==> src/rtl/coin_pkg.sv <==
// Shared types and coin values for the coin-detect front end.
// Optional build macro MULTI_COIN_REJECT_EN is consumed by coin_detect, not here.
package coin_pkg;

    typedef enum logic [1:0] {
        COIN_NONE,
        COIN_N,
        COIN_D,
        COIN_Q
    } coin_t;

    typedef enum logic {
        S_IDLE,
        S_HOLD
    } arb_state_t;

    localparam int CENTS_W = 6;

    localparam logic [CENTS_W-1:0] CENTS_N = 6'd5;
    localparam logic [CENTS_W-1:0] CENTS_D = 6'd10;
    localparam logic [CENTS_W-1:0] CENTS_Q = 6'd25;

    function automatic logic [CENTS_W-1:0] coin_cents_f(input coin_t coin);
        logic [CENTS_W-1:0] cents;
        case (coin)
            COIN_N:  cents = CENTS_N;
            COIN_D:  cents = CENTS_D;
            COIN_Q:  cents = CENTS_Q;
            default: cents = '0;
        endcase
        return cents;
    endfunction

endpackage

==> src/rtl/coin_debounce.sv <==
// One coin channel: 2-flop synchroniser, consecutive-sample debounce filter,
// and rising-edge strobe of the filtered level.
module coin_debounce #(
    parameter int DEBOUNCE_CYCLES = 4
) (
    input  logic clk_i,
    input  logic rst_i,
    input  logic raw_i,
    output logic level_o,
    output logic rise_o
);

    localparam int CNT_W = $clog2(DEBOUNCE_CYCLES + 1);
    localparam logic [CNT_W-1:0] CNT_LAST = CNT_W'(DEBOUNCE_CYCLES - 1);

    logic             sync1_q;
    logic             sync2_q;
    logic             level_q;
    logic             level_d;
    logic             level_dly_q;
    logic [CNT_W-1:0] cnt_q;
    logic [CNT_W-1:0] cnt_d;

    always_ff @(posedge clk_i) begin
        if (rst_i) begin
            sync1_q     <= 1'b0;
            sync2_q     <= 1'b0;
            level_q     <= 1'b0;
            level_dly_q <= 1'b0;
            cnt_q       <= '0;
        end else begin
            sync1_q     <= raw_i;
            sync2_q     <= sync1_q;
            level_q     <= level_d;
            level_dly_q <= level_q;
            cnt_q       <= cnt_d;
        end
    end

    // Any sample that agrees with the filtered level restarts the count.
    always_comb begin
        cnt_d   = '0;
        level_d = level_q;
        if (sync2_q != level_q) begin
            if (cnt_q == CNT_LAST) begin
                level_d = sync2_q;
            end else begin
                cnt_d = cnt_q + CNT_W'(1);
            end
        end
    end

    assign level_o = level_q;
    assign rise_o  = level_q & ~level_dly_q;

endmodule

==> src/rtl/coin_detect.sv <==
// Coin front end: three debounced channels feeding a one-event-per-insertion arbiter.
// Build macro MULTI_COIN_REJECT_EN: simultaneous insertions raise coin_reject instead of Q>D>N priority.
module coin_detect
    import coin_pkg::*;
#(
    parameter int DEBOUNCE_CYCLES = 4
) (
    input  logic               CLK,
    input  logic               RST,
    input  logic               N_raw,
    input  logic               D_raw,
    input  logic               Q_raw,
    output logic               coin_N,
    output logic               coin_D,
    output logic               coin_Q,
    output logic               coin_valid,
    output logic [CENTS_W-1:0] coin_cents,
    output logic               coin_reject
);

    // Channel index: 0 = nickel, 1 = dime, 2 = quarter.
    logic [2:0] raw_vec;
    logic [2:0] level_vec;
    logic [2:0] rise_vec;

    assign raw_vec = {Q_raw, D_raw, N_raw};

    for (genvar g = 0; g < 3; g++) begin : g_chan
        coin_debounce #(
            .DEBOUNCE_CYCLES(DEBOUNCE_CYCLES)
        ) u_debounce (
            .clk_i  (CLK),
            .rst_i  (RST),
            .raw_i  (raw_vec[g]),
            .level_o(level_vec[g]),
            .rise_o (rise_vec[g])
        );
    end

    arb_state_t         state_q;
    arb_state_t         state_d;
    coin_t              sel;
    logic               coin_n_q, coin_n_d;
    logic               coin_d_q, coin_d_d;
    logic               coin_q_q, coin_q_d;
    logic               valid_q, valid_d;
    logic [CENTS_W-1:0] cents_q, cents_d;

    always_comb begin
        sel = COIN_NONE;
        if (rise_vec[2]) begin
            sel = COIN_Q;
        end else if (rise_vec[1]) begin
            sel = COIN_D;
        end else if (rise_vec[0]) begin
            sel = COIN_N;
        end
    end

`ifdef MULTI_COIN_REJECT_EN
    logic multi;
    logic reject_q, reject_d;

    assign multi = (rise_vec[0] & rise_vec[1]) |
                   (rise_vec[0] & rise_vec[2]) |
                   (rise_vec[1] & rise_vec[2]);
`endif

    always_comb begin
        state_d  = state_q;
        coin_n_d = 1'b0;
        coin_d_d = 1'b0;
        coin_q_d = 1'b0;
        valid_d  = 1'b0;
        cents_d  = '0;
`ifdef MULTI_COIN_REJECT_EN
        reject_d = 1'b0;
`endif
        case (state_q)
            S_IDLE: begin
                if (sel != COIN_NONE) begin
                    state_d = S_HOLD;
`ifdef MULTI_COIN_REJECT_EN
                    if (multi) begin
                        reject_d = 1'b1;
                    end else begin
                        coin_n_d = (sel == COIN_N);
                        coin_d_d = (sel == COIN_D);
                        coin_q_d = (sel == COIN_Q);
                        valid_d  = 1'b1;
                        cents_d  = coin_cents_f(sel);
                    end
`else
                    coin_n_d = (sel == COIN_N);
                    coin_d_d = (sel == COIN_D);
                    coin_q_d = (sel == COIN_Q);
                    valid_d  = 1'b1;
                    cents_d  = coin_cents_f(sel);
`endif
                end
            end
            // Stay blind until every switch is back out, so one insertion is one event.
            S_HOLD: begin
                if (level_vec == 3'b000) begin
                    state_d = S_IDLE;
                end
            end
            default: state_d = S_IDLE;
        endcase
    end

    always_ff @(posedge CLK) begin
        if (RST) begin
            state_q  <= S_IDLE;
            coin_n_q <= 1'b0;
            coin_d_q <= 1'b0;
            coin_q_q <= 1'b0;
            valid_q  <= 1'b0;
            cents_q  <= '0;
`ifdef MULTI_COIN_REJECT_EN
            reject_q <= 1'b0;
`endif
        end else begin
            state_q  <= state_d;
            coin_n_q <= coin_n_d;
            coin_d_q <= coin_d_d;
            coin_q_q <= coin_q_d;
            valid_q  <= valid_d;
            cents_q  <= cents_d;
`ifdef MULTI_COIN_REJECT_EN
            reject_q <= reject_d;
`endif
        end
    end

    assign coin_N     = coin_n_q;
    assign coin_D     = coin_d_q;
    assign coin_Q     = coin_q_q;
    assign coin_valid = valid_q;
    assign coin_cents = cents_q;
`ifdef MULTI_COIN_REJECT_EN
    assign coin_reject = reject_q;
`else
    assign coin_reject = 1'b0;
`endif

endmodule
==> config.mk <==
export PLATFORM = asap7
export DESIGN_NAME = coin_detect
export DESIGN_NICKNAME = d
export VERILOG_FILES = /design/src/rtl/coin_pkg.sv /design/src/rtl/coin_debounce.sv /design/src/rtl/coin_detect.sv
export SDC_FILE = /design/constraint.sdc
export NUM_CORES = 1
export LEC_CHECK = 0
export ABC_AREA = 1
export BUFFER_PORTS_ARGS = -buffer_cell BUFx2_ASAP7_75t_R
export CORE_UTILIZATION = 50
export CORNER = WC
export DETAILED_ROUTE_END_ITERATION = 16
export PLACE_DENSITY = 0.72
export SETUP_SLACK_MARGIN = 30.0
export SYNTH_ARGS = -nofsm -noshare
export SYNTH_HDL_FRONTEND = slang
export SYNTH_HIERARCHICAL = 1
export SYNTH_MINIMUM_KEEP_SIZE = 0
export SYNTH_SLANG_ARGS = --single-unit
==> constraint.sdc <==
# times in ps, capacitances in fF
create_clock -name CLK -period 240 [get_ports CLK]
set_input_delay 48 -clock CLK [delete_from_list [all_inputs] [get_ports CLK]]
set_output_delay 48 -clock CLK [all_outputs]
set_load 2 [all_outputs]
After elaboration in Yosys (flattened, before gate mapping)
Index checks and enable logic that the tools add are counted.

operators by class
  $add $sub $neg = 3
  equality and inequality tests = 9
  mux-type cells = 7
  bitwise gates (word level) = 11
  reduce and logical (&&, ||, !) cells = 10

operators by type and width
  kind                                                             count
  5-bit one-hot mux with 3 select lines                            1
  3-bit OR reduction                                               4
  3-bit by 1-bit adder with 3-bit output, second input constant    3
  3-bit by 2-bit == test with 1-bit output, second input constant  3
  1-bit inverter                                                   8
  2-bit AND reduction                                              3
  2-bit == test, second input constant                             2
  2-bit 2-to-1 mux                                                 2
  1-bit bitwise AND                                                3
  3-bit logical NOT                                                1
  1-bit 2-to-1 mux                                                 3
  1-bit != test                                                    3
  2-bit by 1-bit == test with 1-bit output, second input constant  1
  1-bit one-hot mux with 2 select lines                            1
  2-bit nonzero test                                               1
  2-bit OR reduction                                               1

word-level totals
  register bits = 32
  bits of input ports = 5
  output and inout port bits = 11
  logic and storage cells = 61

Longest topological paths before layout
Gate-level depths: netlist of the first run.

  depth after elaboration = 8
  mapped depth = 6
  depth with buffers taken out = 6

Cells and area by module
Netlist of the first run, hierarchy kept.

by module, submodules not included
  module         instances  cells each  area an instance (µm²)
  coin_debounce  3          27          4.126
  coin_detect    1          38          4.345

Worst setup path after synthesis of the first run
No wires, ideal clock.

  path type = flip-flop to flip-flop
  from = register g_chan[2].u_debounce.level_q
  to = register state_q
  library setup time = 30.0 ps
  data arrival time = 252.9 ps
  required time = 210.0 ps
  setup slack = -42.9 ps
  cell stages (with the launch flop) = 7
  path buffers = 0
  period minus slack after synthesis = 282.9 ps
  path through = DFFHQNx1 > INVx4 > AND2x2 > INVx3 > NAND2x1 > OAI21x1 > NAND2x2

on the way
  cells in the longest elaborated chain, start to end = 5

RTL lines
  element                                line                 source
  from (decl)                            coin_debounce.sv:18  logic level_q;
  from (signal assigned)                 coin_debounce.sv:34  level_q <= level_d;
  1-bit bitwise AND                      coin_debounce.sv:54  assign rise_o = level_q & ~level_dly_q;
  net rise_vec[2]                        coin_detect.sv:24    logic [2:0] rise_vec;
  2-bit 2-to-1 mux                       coin_detect.sv:51    if (rise_vec[2]) begin
  2-bit nonzero test                     coin_detect.sv:81    if (sel != COIN_NONE) begin
  1-bit 2-to-1 mux                       coin_detect.sv:81
  1-bit one-hot mux with 2 select lines  coin_detect.sv:79    case (state_q)
  to (signal assigned)                   coin_detect.sv:124   state_q <= state_d;
  to (decl)                              coin_detect.sv:40    arb_state_t state_q;

The timed path passes the listed nets, and every way through them passes these cells.
A chain may end at the register's enable or synchronous reset.

Worst setup path after layout of the first run
  from = register g_chan[2].u_debounce.level_q
  to = register valid_q, in the netlist coin_valid

on the way
  cells in the longest elaborated chain, start to end = 4

RTL lines
  element               line                 source
  1-bit bitwise AND     coin_debounce.sv:54
  net rise_vec[2]       coin_detect.sv:24
  2-bit 2-to-1 mux      coin_detect.sv:51
  2-bit nonzero test    coin_detect.sv:81
  1-bit 2-to-1 mux      coin_detect.sv:81
  to (signal assigned)  coin_detect.sv:128   valid_q <= valid_d;
  to (decl)             coin_detect.sv:46    logic valid_q, valid_d;

The timed path passes the listed nets, and every way through them passes these cells.

==> flow_summary.ini, run 1 <==
[drt]
dr_wl_m4_um = 14
drt_iter0_markers = 10
ant_nets = 0
route.m3.wl_um = 91
first_pass_iters = 2
num_vias = 885
wl_m2_um = 73
drt_wl_total_um = 185
drcViolationCount = 0
via_per_inst = 4.59
avgRoutedWirePerCell_um = 0.959

[timing]
setup_violations = 24
max_freq_mhz = 3770
relSlewSlack = 0.681
worstMarginPinSlew_ps = 102
hold_viol = 0
skew_ps = 8.22
fin_ws_ps = -25.4
slew_violations = 0
timing.final.crit_share = 1.11
post-route-min-period_ps = 265
rsz0062_at_grt = yes
holdWs_ps = 13.0

[placement]
dp_slack_ps = -11.0
place_congestion = 0.464
place_area_um2 = 19.5
dp_hpwl_um = 151
dp_cells = 180
port_buffers = 13

[global_routing]
track_usage = 0.0438
first_global_vias = 946
overflow = 0
grt_max_degree = 16
grt_pass1_wl_um = 349

[floorplan]
die-width_um = 7.78
ioPinCount = 16
dieArea_um2 = 60.6
die_h_um = 7.78
core_region_area_um2 = 32.5
row_count = 21
initial_utilization = 0.515

[clock_network]
path_clk_slew_ps = 70
numClockSinks = 28
cts_made_buffers = 3
ctsRootBufferMaster = BUFx2
cts_buffer_depth = 2
cts_tree = built
htree_levels = 1
clkLatencyLatePin_ps = 75

[power]
power.density_nw_per_um2 = 7860
peakVddDrop_mv = 5.31
pwr-share-seq = 0.663
power.share.clock = 0.277
p_comb_frac = 0.060
p_sw_frac = 0.218
total_leakage_power_nw = 297
internal-power_uw = 130
p_switching_uw = 36.3

[finish]
areaGrowthSynthToFinish_pct = 26.6
stdcell_area_um2 = 21.2
fin_cells = 193
antenna_cells = 0
drive_gt1_frac = 0.523
final_util = 0.652
num-nets-final = 157

[synthesis]
netlist_area_um2 = 16.7
synth_cells = 119
synth.avg_cell_area_um2 = 0.141
ys_warn_count = 35
ys_types = 18
ys_seq_elements = 28
synth-seq-area-share = 0.488

[worst_setup_path]
r2r_start = g_chan[2].u_debounce/level_o$_SDFFE_PP0P_
startpoint_type = flip-flop
timing.rr.end = coin_valid$_SDFF_PP0_
crit_top_cell = INVx4
cp_max_fo = 4
cp-end-kind = flip-flop
reg2reg_depth = 6
critPathKind = flip-flop to flip-flop
worstPathArrival_ps = 318
critPathRequiredTime_ps = 293
cpPeakStageDelay_ps = 110
r2r_slack_ps = -25
worstPathCellList = INVx4 -> AND2x4 -> INVx4 -> NAND2x2 -> OAI21x1 -> INVx1
slowest_stage = DFFHQNx1

[run]
cap_viol_max_count = 0

[outcome]
violations = setup timing
outcome = finished with violations

[worst_hold_path]
worstHoldEndpoint = g_chan[2].u_debounce/level_dly_q$_SDFF_PP0_
worstHoldStart = RST
holdPathStages = 2
holdCritPathClass = primary input to flip-flop
[timing repair]
| item | in CTS | in global routing |
|---|---|---|
| setup buffers | 4 | 2 |
| hold endpoints to repair | 3 | 0 |
| pin swaps | 8 | 3 |
| setup endpoints to repair | 28 | 29 |
| hold buffers | 3 | 0 |
| gates resized for setup | 19 | 3 |
[metal layers]
layer	part of all wire	vias to the layer above	GRT usage
M1	-	403	-
M2	0.39	455	0.0854
M3	0.49	19	0.0927
M4	0.076	8	0.0196
M5	0.027	0	0.0167
M6	0	0	0
M7	0	-	0
[worst max-delay path by stage]
stage | to | startpoint
finish | coin_valid$_SDFF_PP0_ | g_chan[2].u_debounce/level_o$_SDFFE_PP0P_
global route | coin_cents[1] | coin_D$_SDFF_PP0_
detailed placement | coin_valid$_SDFF_PP0_ | g_chan[2].u_debounce/level_o$_SDFFE_PP0P_
CTS | coin_cents[1] | coin_D$_SDFF_PP0_
global placement | g_chan[2].u_debounce/cnt_q[0]$_SDFF_PP0_ | g_chan[2].u_debounce/level_o$_SDFFE_PP0P_
floorplan | coin_N$_SDFF_PP0_ | g_chan[1].u_debounce/level_o$_SDFFE_PP0P_
[cells by family after synthesis]
kind of cell           after synthesis  synth area share
and+or+nand+nor                     52             0.350
DFF                                 28             0.488
other                                1           0.00262
AOI/OAI and AO/OA                    9            0.0619
buffers and inverters               29            0.0976
[registers in the layout, indices dropped and copies added (netlist names)]
name	flops
coin_valid	1
state_q	1
coin_D	1
g_chan.u_debounce/cnt_q	9
coin_Q	1
coin_N	1
g_chan.u_debounce/sync1_q	3
g_chan.u_debounce/level_dly_q	3
g_chan.u_debounce/sync2_q	3
coin_cents	2
g_chan.u_debounce/level_o	3
[placed cells by master (no fill, tap or decap), drive strengths merged]
| master | instances |
|---|---|
| INV | 24 |
| OAI21 | 5 |
| NAND2 | 9 |
| NAND3 | 3 |
| AND2 | 14 |
| TIELO | 2 |
| BUF | 36 |
| AND3 | 5 |
| NOR2 | 21 |
| DFFHQN | 28 |
| OA21 | 1 |
| AOI21 | 3 |
[worst max-delay path, delay by kind of cell, from the launching register on]
family,cells,cell delay [ps]
flops,1,110
simple gates,2,48
compound gates,1,29
buf+inv,3,55
[power by group through the flow]
| stage | clock, mW | sequential, mW | combinational [mW] |
|---|---|---|---|
| after floorplan | 0 | 0.115 | 0.00631 |
| after global placement | 0 | 0.115 | 0.00879 |
| after detailed placement | 0 | 0.115 | 0.00893 |
| after CTS | 0.0474 | 0.110 | 0.00997 |
| after global routing | 0.0502 | 0.111 | 0.0105 |
| final | 0.0461 | 0.110 | 0.0100 |
[synth_stat cells]
cell | count | area [um2]
INVx2 | 4 | 0.233
INVx1 | 16 | 0.700
NOR2x2 | 7 | 1.02
AND3x1 | 2 | 0.175
INVx4 | 3 | 0.262
OA21x2 | 1 | 0.102
AOI21x1 | 3 | 0.350
DFFHQNx1 | 28 | 8.16
AND2x2 | 14 | 1.22
NAND2x1 | 5 | 0.437
TIELOx1 | 1 | 0.0437
BUFx2 | 5 | 0.365
INVx3 | 1 | 0.0729
NAND2x2 | 4 | 0.583
AND3x2 | 3 | 0.306
NOR2x1 | 14 | 1.22
OAI21x1 | 5 | 0.583
NAND3x2 | 3 | 0.875
[through the flow]
step	total power [mW]	setup TNS, ps
2_1_floorplan	0.121	-123
3_3_place_gp	0.124	-72.8
3_5_place_dp	0.124	-109
4_1_cts	0.168	-396
5_1_grt	0.171	-578
6_report	0.166	-354
[area by class of cell]
cell class                      count  area [um2]
Fill cell                         162        11.3
Sequential cell                    28        8.16
Multi-Input combinational cell     61        7.29
Timing Repair Buffer               32        2.74
Inverter                           24        1.33
Tap cell                           42        1.22
Clock buffer                        4       0.335
Tie cell                            2      0.0875
No activity file was read; power rests on OpenSTA's default activity.
==> inputs of run 2 (changes only) <==
--- a/config.mk
+++ b/config.mk
@@ -7,10 +7,10 @@
 export LEC_CHECK = 0
 export ABC_AREA = 1
 export BUFFER_PORTS_ARGS = -buffer_cell BUFx2_ASAP7_75t_R
-export CORE_UTILIZATION = 50
+export CORE_UTILIZATION = 51
 export CORNER = WC
 export DETAILED_ROUTE_END_ITERATION = 16
-export PLACE_DENSITY = 0.72
+export PLACE_DENSITY = 0.73
 export SETUP_SLACK_MARGIN = 30.0
 export SYNTH_ARGS = -nofsm -noshare
 export SYNTH_HDL_FRONTEND = slang
==> run 2 against run 1 <==
Net effect:
- cell area decreased by 0.76%
- count of clock-buffer cells in the layout decreased by 1
- the run still ends with setup timing unresolved
- sequential power about the same
- sequential share of layout area increased by 0.29 points
- final cell count decreased by 1.6%
- non-clock buffer count unchanged
- routed wire length increased by 1.1%
- flip-flop and latch count unchanged
==> flow_summary.ini, run 2 (same netlist as run 1, synthesis figures left out) <==
[power]
p_switching_uw = 34.9
pwr-share-seq = 0.692
power.share.clock = 0.244
power.density_nw_per_um2 = 7580
p_comb_frac = 0.064
peakVddDrop_mv = 4.40
internal-power_uw = 124
p_sw_frac = 0.219
power.total_uw = 159
total_leakage_power_nw = 294

[worst_hold_path]
worstHoldEndpoint = g_chan[0].u_debounce/level_dly_q$_SDFF_PP0_
holdCritPathClass = primary input to flip-flop
holdPathStages = 2
worstHoldStart = RST

[floorplan]
dieArea_um2 = 59.7
row_count = 20
die_h_um = 7.73
core_region_area_um2 = 30.6
initial_utilization = 0.546
ioPinCount = 16
die-width_um = 7.73

[timing]
rsz0062_at_grt = yes
post-route-min-period_ps = 262
fin_ws_ps = -21.7
timing.final.crit_share = 1.09
hold_viol = 0
max_freq_mhz = 3820
relSlewSlack = 0.681
worstMarginPinSlew_ps = 102
slew_violations = 0
setup_violations = 22
skew_ps = 7.30

[drt]
num_vias = 873
drt_iter0_markers = 2
ant_nets = 0
via_per_inst = 4.59
first_pass_iters = 2
avgRoutedWirePerCell_um = 0.984
drcViolationCount = 0
drt_wl_total_um = 187

[clock_network]
numClockSinks = 28
cts_buffer_depth = 2
cts_made_buffers = 3
cts_tree = built
path_clk_slew_ps = 65
htree_levels = 1
clkLatencyLatePin_ps = 73
ctsRootBufferMaster = BUFx2

[finish]
final_cell_mix = DFFHQNx1, BUFx2, INVx1, NOR2x1, BUFx3
antenna_cells = 0
num-nets-final = 157
largest_reg_flops = 9
areaGrowthSynthToFinish_pct = 25.6
drive_gt1_frac = 0.513
largest_register = g_chan.u_debounce/cnt_q
final_common_cell = DFFHQNx1
stdcell_area_um2 = 21.0

[outcome]
outcome = finished with violations
violations = setup timing

[placement]
port_buffers = 13
place_area_um2 = 19.6
dp_hpwl_um = 152
place_congestion = 0.468

[worst_setup_path]
r2r_start = g_chan[1].u_debounce/level_o$_SDFFE_PP0P_
cp_max_fo = 2
critPathRequiredTime_ps = 192
timing.rr.end = state_q$_SDFF_PP0_
cp-end-kind = output pin
critPathKind = flip-flop to output pin
reg2reg_depth = 6
r2r_slack_ps = -19
startpoint_type = flip-flop
worstPathArrival_ps = 214

[run]
cap_viol_max_count = 0

[global_routing]
first_global_vias = 951
grt_max_degree = 15
track_usage = 0.0470
overflow = 0
grt_pass1_wl_um = 367
run 2: power by group through the flow:
| stage | combinational (mW) | clock (mW) | sequential [mW] |
|---|---|---|---|
| finish | 0.0102 | 0.0389 | 0.110 |
| global route | 0.0108 | 0.0429 | 0.110 |
| CTS | 0.0102 | 0.0401 | 0.110 |
| detailed placement | 0.00927 | 0 | 0.115 |
| global placement | 0.00917 | 0 | 0.115 |
| floorplan | 0.00631 | 0 | 0.115 |
run 2: layout make-up:
class / instances / area, um2
Fill cell: 150 / 9.61
Sequential cell: 28 / 8.16
Multi-Input combinational cell: 61 / 7.29
Timing Repair Buffer: 32 / 2.76
Inverter: 24 / 1.33
Tap cell: 40 / 1.17
Clock buffer: 3 / 0.219
Tie cell: 2 / 0.0875
run 2: timing repair:
action,in CTS,in global routing
endpoints found under the setup margin,28,30
gates resized for setup,23,0
setup buffers,4,0
hold endpoints to repair,3,0
cloned,0,0
pin swaps,6,2
hold buffers,3,0
run 2: worst max path at each step:
stage | start | end | slack, ps | cells after the start
after CTS | coin_Q$_SDFF_PP0_ | coin_Q | -28 | 2
final | coin_Q$_SDFF_PP0_ | coin_Q | -22 | 2
after detailed placement | g_chan[1].u_debounce/level_o$_SDFFE_PP0P_ | g_chan[1].u_debounce/cnt_q[0]$_SDFF_PP0_ | -12 | 3
after global routing | coin_Q$_SDFF_PP0_ | coin_Q | -37 | 2
after floorplan | g_chan[1].u_debounce/level_o$_SDFFE_PP0P_ | coin_N$_SDFF_PP0_ | -25 | 5
after global placement | g_chan[2].u_debounce/level_o$_SDFFE_PP0P_ | g_chan[2].u_debounce/cnt_q[0]$_SDFF_PP0_ | -9 | 3
run 2: critical path, stage by stage (launching register included):
cell      delay, ps
DFFHQNx1         88
INVx1            22
BUFx3            31
run 2: through the flow:
step,hold slack (ps),util,setup TNS (ps),std cells,setup slack [ps]
floorplan,40.8,-,-123,120,-25.3
finish,17.3,0.686,-288,190,-21.7
global placement,71.1,0.641,-63.7,180,-9.02
detailed placement,71.7,0.641,-100,180,-11.7
global route,12.3,0.686,-537,190,-37.3
CTS,16.9,0.686,-330,190,-27.6
run 2: routing by layer:
layer | wire (um) | global-route usage
M2 | 69 | 0.0895
M3 | 93 | 0.0996
M4 | 14 | 0.0189
M5 | 9 | 0.0215
M6 | 0 | 0
M7 | 0 | 0
==> inputs of run 3 (changes only) <==
--- a/config.mk
+++ b/config.mk
@@ -10,7 +10,7 @@
 export CORE_UTILIZATION = 51
 export CORNER = WC
 export DETAILED_ROUTE_END_ITERATION = 16
-export PLACE_DENSITY = 0.73
+export PLACE_DENSITY_LB_ADDON = 0.2
 export SETUP_SLACK_MARGIN = 30.0
 export SYNTH_ARGS = -nofsm -noshare
 export SYNTH_HDL_FRONTEND = slang
==> run 3 against run 2 <==
Net effect:
- clock power up 3%
- die area is the same
- worst setup slack lost 0.77 ps
- first-iteration DRC count grew to 11 times the previous value
- non-clock buffer count down 1
- via count increased by 1.8%
- largest power group unchanged
- count of clock-buffer cells in the layout unchanged
- utilization rose by 0.76 points
- final cell count fell by 0.53%
- register-to-register slack is essentially flat
- the run still ends with setup timing unresolved
==> flow_summary.ini, run 3 (same netlist as run 1, synthesis figures left out) <==
[outcome]
outcome = finished with violations
violations = setup timing

[worst_setup_path]
startpoint_type = flip-flop
setup.worst_path.start = coin_N$_SDFF_PP0_
worstPathCellList = INVx1 -> BUFx3
cp-end-kind = output pin
critPathRequiredTime_ps = 192
cp_num_buf_inv = 2
cpPeakStageDelay_ps = 87
cp.depth = 2
reg2reg_depth = 6
worstPathArrival_ps = 214
r2r_slack_ps = -18
cp_max_fo = 2
r2r_start = g_chan[1].u_debounce/level_o$_SDFFE_PP0P_
slowest_stage = DFFHQNx1
critPathKind = flip-flop to output pin
cp_top_family = flip-flops
crit_end = coin_cents[2]
timing.rr.end = state_q$_SDFF_PP0_

[timing]
fin_ws_ps = -22.5
slew_violations = 0
timing.final.crit_share = 1.09
skew_ps = 6.92
rsz0062_at_grt = yes
max_freq_mhz = 3810
hold_viol = 0
finalSetupTns_ps = -332
relSlewSlack = 0.681
setup_violations = 24
post-route-min-period_ps = 262
worstMarginPinSlew_ps = 102

[power]
peakVddDrop_mv = 5.44
power.density_nw_per_um2 = 7540
total_leakage_power_nw = 302

[finish]
largest_reg_flops = 9
n_fill_cell = 149
largest_register = g_chan.u_debounce/cnt_q
multi_input_area_um2 = 7.46
areaGrowthSynthToFinish_pct = 27.0
antenna_cells = 0
num-nets-final = 156
final_common_cell = DFFHQNx1
fin_cells = 189
drive_gt1_frac = 0.530
final_cell_mix = DFFHQNx1, BUFx2, INVx1, BUFx3, NOR2x1
seqCellArea_um2 = 8.16

[placement]
place_congestion = 0.461
dp_cells = 178
port_buffers = 13
dp_hpwl_um = 148

[clock_network]
numClockSinks = 28
htree_levels = 1
cts_buffer_depth = 2
clkLatencyLatePin_ps = 75
cts_tree = built
path_clk_slew_ps = 67
cts_made_buffers = 3
ctsRootBufferMaster = BUFx2

[drt]
drcViolationCount = 0
ant_nets = 0
num_vias = 889
avgRoutedWirePerCell_um = 1.02
via_per_inst = 4.70
drt_iter0_markers = 22
drt_wl_total_um = 193
first_pass_iters = 2

[floorplan]
die_h_um = 7.73
dieArea_um2 = 59.7
initial_utilization = 0.546
die-width_um = 7.73
ioPinCount = 16
row_count = 20
core_region_area_um2 = 30.6

[global_routing]
grt_pass1_wl_um = 362
overflow = 0
track_usage = 0.0470
grt_max_degree = 15
first_global_vias = 953

[run]
cap_viol_max_count = 0

[worst_hold_path]
worstHoldStart = RST
holdCritPathClass = primary input to flip-flop
run 3: changes by cell type in the layout (fill, tap and decap cells not counted), sizes merged:
cell / change
BUF: -1
run 3: final cells by class:
| type | count | area share |
|---|---|---|
| inverter | 24 | 0.0625 |
| sequential | 28 | 0.384 |
| timing repair buffer | 31 | 0.132 |
| clock buffer | 3 | 0.0103 |
| tie | 2 | 0.00412 |
| tap | 40 | 0.0549 |
| multi-input combinational | 61 | 0.351 |
run 3: metal layers:
layer	global-route usage	part of all wire	wire length, um
M5	0.0222	0.041	8
M3	0.101	0.51	98
M2	0.0843	0.36	70
M6	0	0	0
M4	0.0224	0.078	15
M7	0	0	0
run 3: timing repair:
action | 4_1_cts | 5_1_grt
hold buffers | 3 | 0
setup buffers | 4 | 1
pin swaps | 4 | 0
hold endpoints to repair | 3 | 0
endpoints found under the setup margin | 28 | 31
gates resized for setup | 23 | 2
run 3: stage by stage:
stage | instance area (um2) | setup WS, ps | hold slack [ps] | power (mW) | util
after floorplan | 17.0 | -25.3 | 40.8 | 0.121 | -
after global placement | 19.5 | -8.21 | 71.5 | 0.124 | 0.636
final | 21.2 | -22.5 | 10.3 | 0.160 | 0.694
after global routing | 21.2 | -37.8 | 8.70 | 0.165 | 0.694
after detailed placement | 19.5 | -11.5 | 72.0 | 0.124 | 0.636
after CTS | 21.0 | -23.9 | 11.4 | 0.161 | 0.685
run 3: how the worst min path moves through the flow:
stage	to	cells after the start	slack, ps
5_1_grt	g_chan[0].u_debounce/level_dly_q$_SDFF_PP0_	2	9
3_3_place_gp	g_chan[1].u_debounce/sync2_q$_SDFF_PP0_	1	72
6_report	g_chan[0].u_debounce/level_dly_q$_SDFF_PP0_	2	10
3_5_place_dp	g_chan[1].u_debounce/sync2_q$_SDFF_PP0_	1	72
2_1_floorplan	g_chan[0].u_debounce/level_dly_q$_SDFF_PP0_	1	41
4_1_cts	g_chan[0].u_debounce/level_dly_q$_SDFF_PP0_	2	11
run 3: power breakdown:
part	total, mW	leakage, nW	internal, mW	switching, mW
registers	0.110	72.1	0.109	0.000987
logic	0.00993	227	0.00426	0.00544
clock network	0.0399	2.83	0.0102	0.0297
total	0.160	302	0.124	0.0362
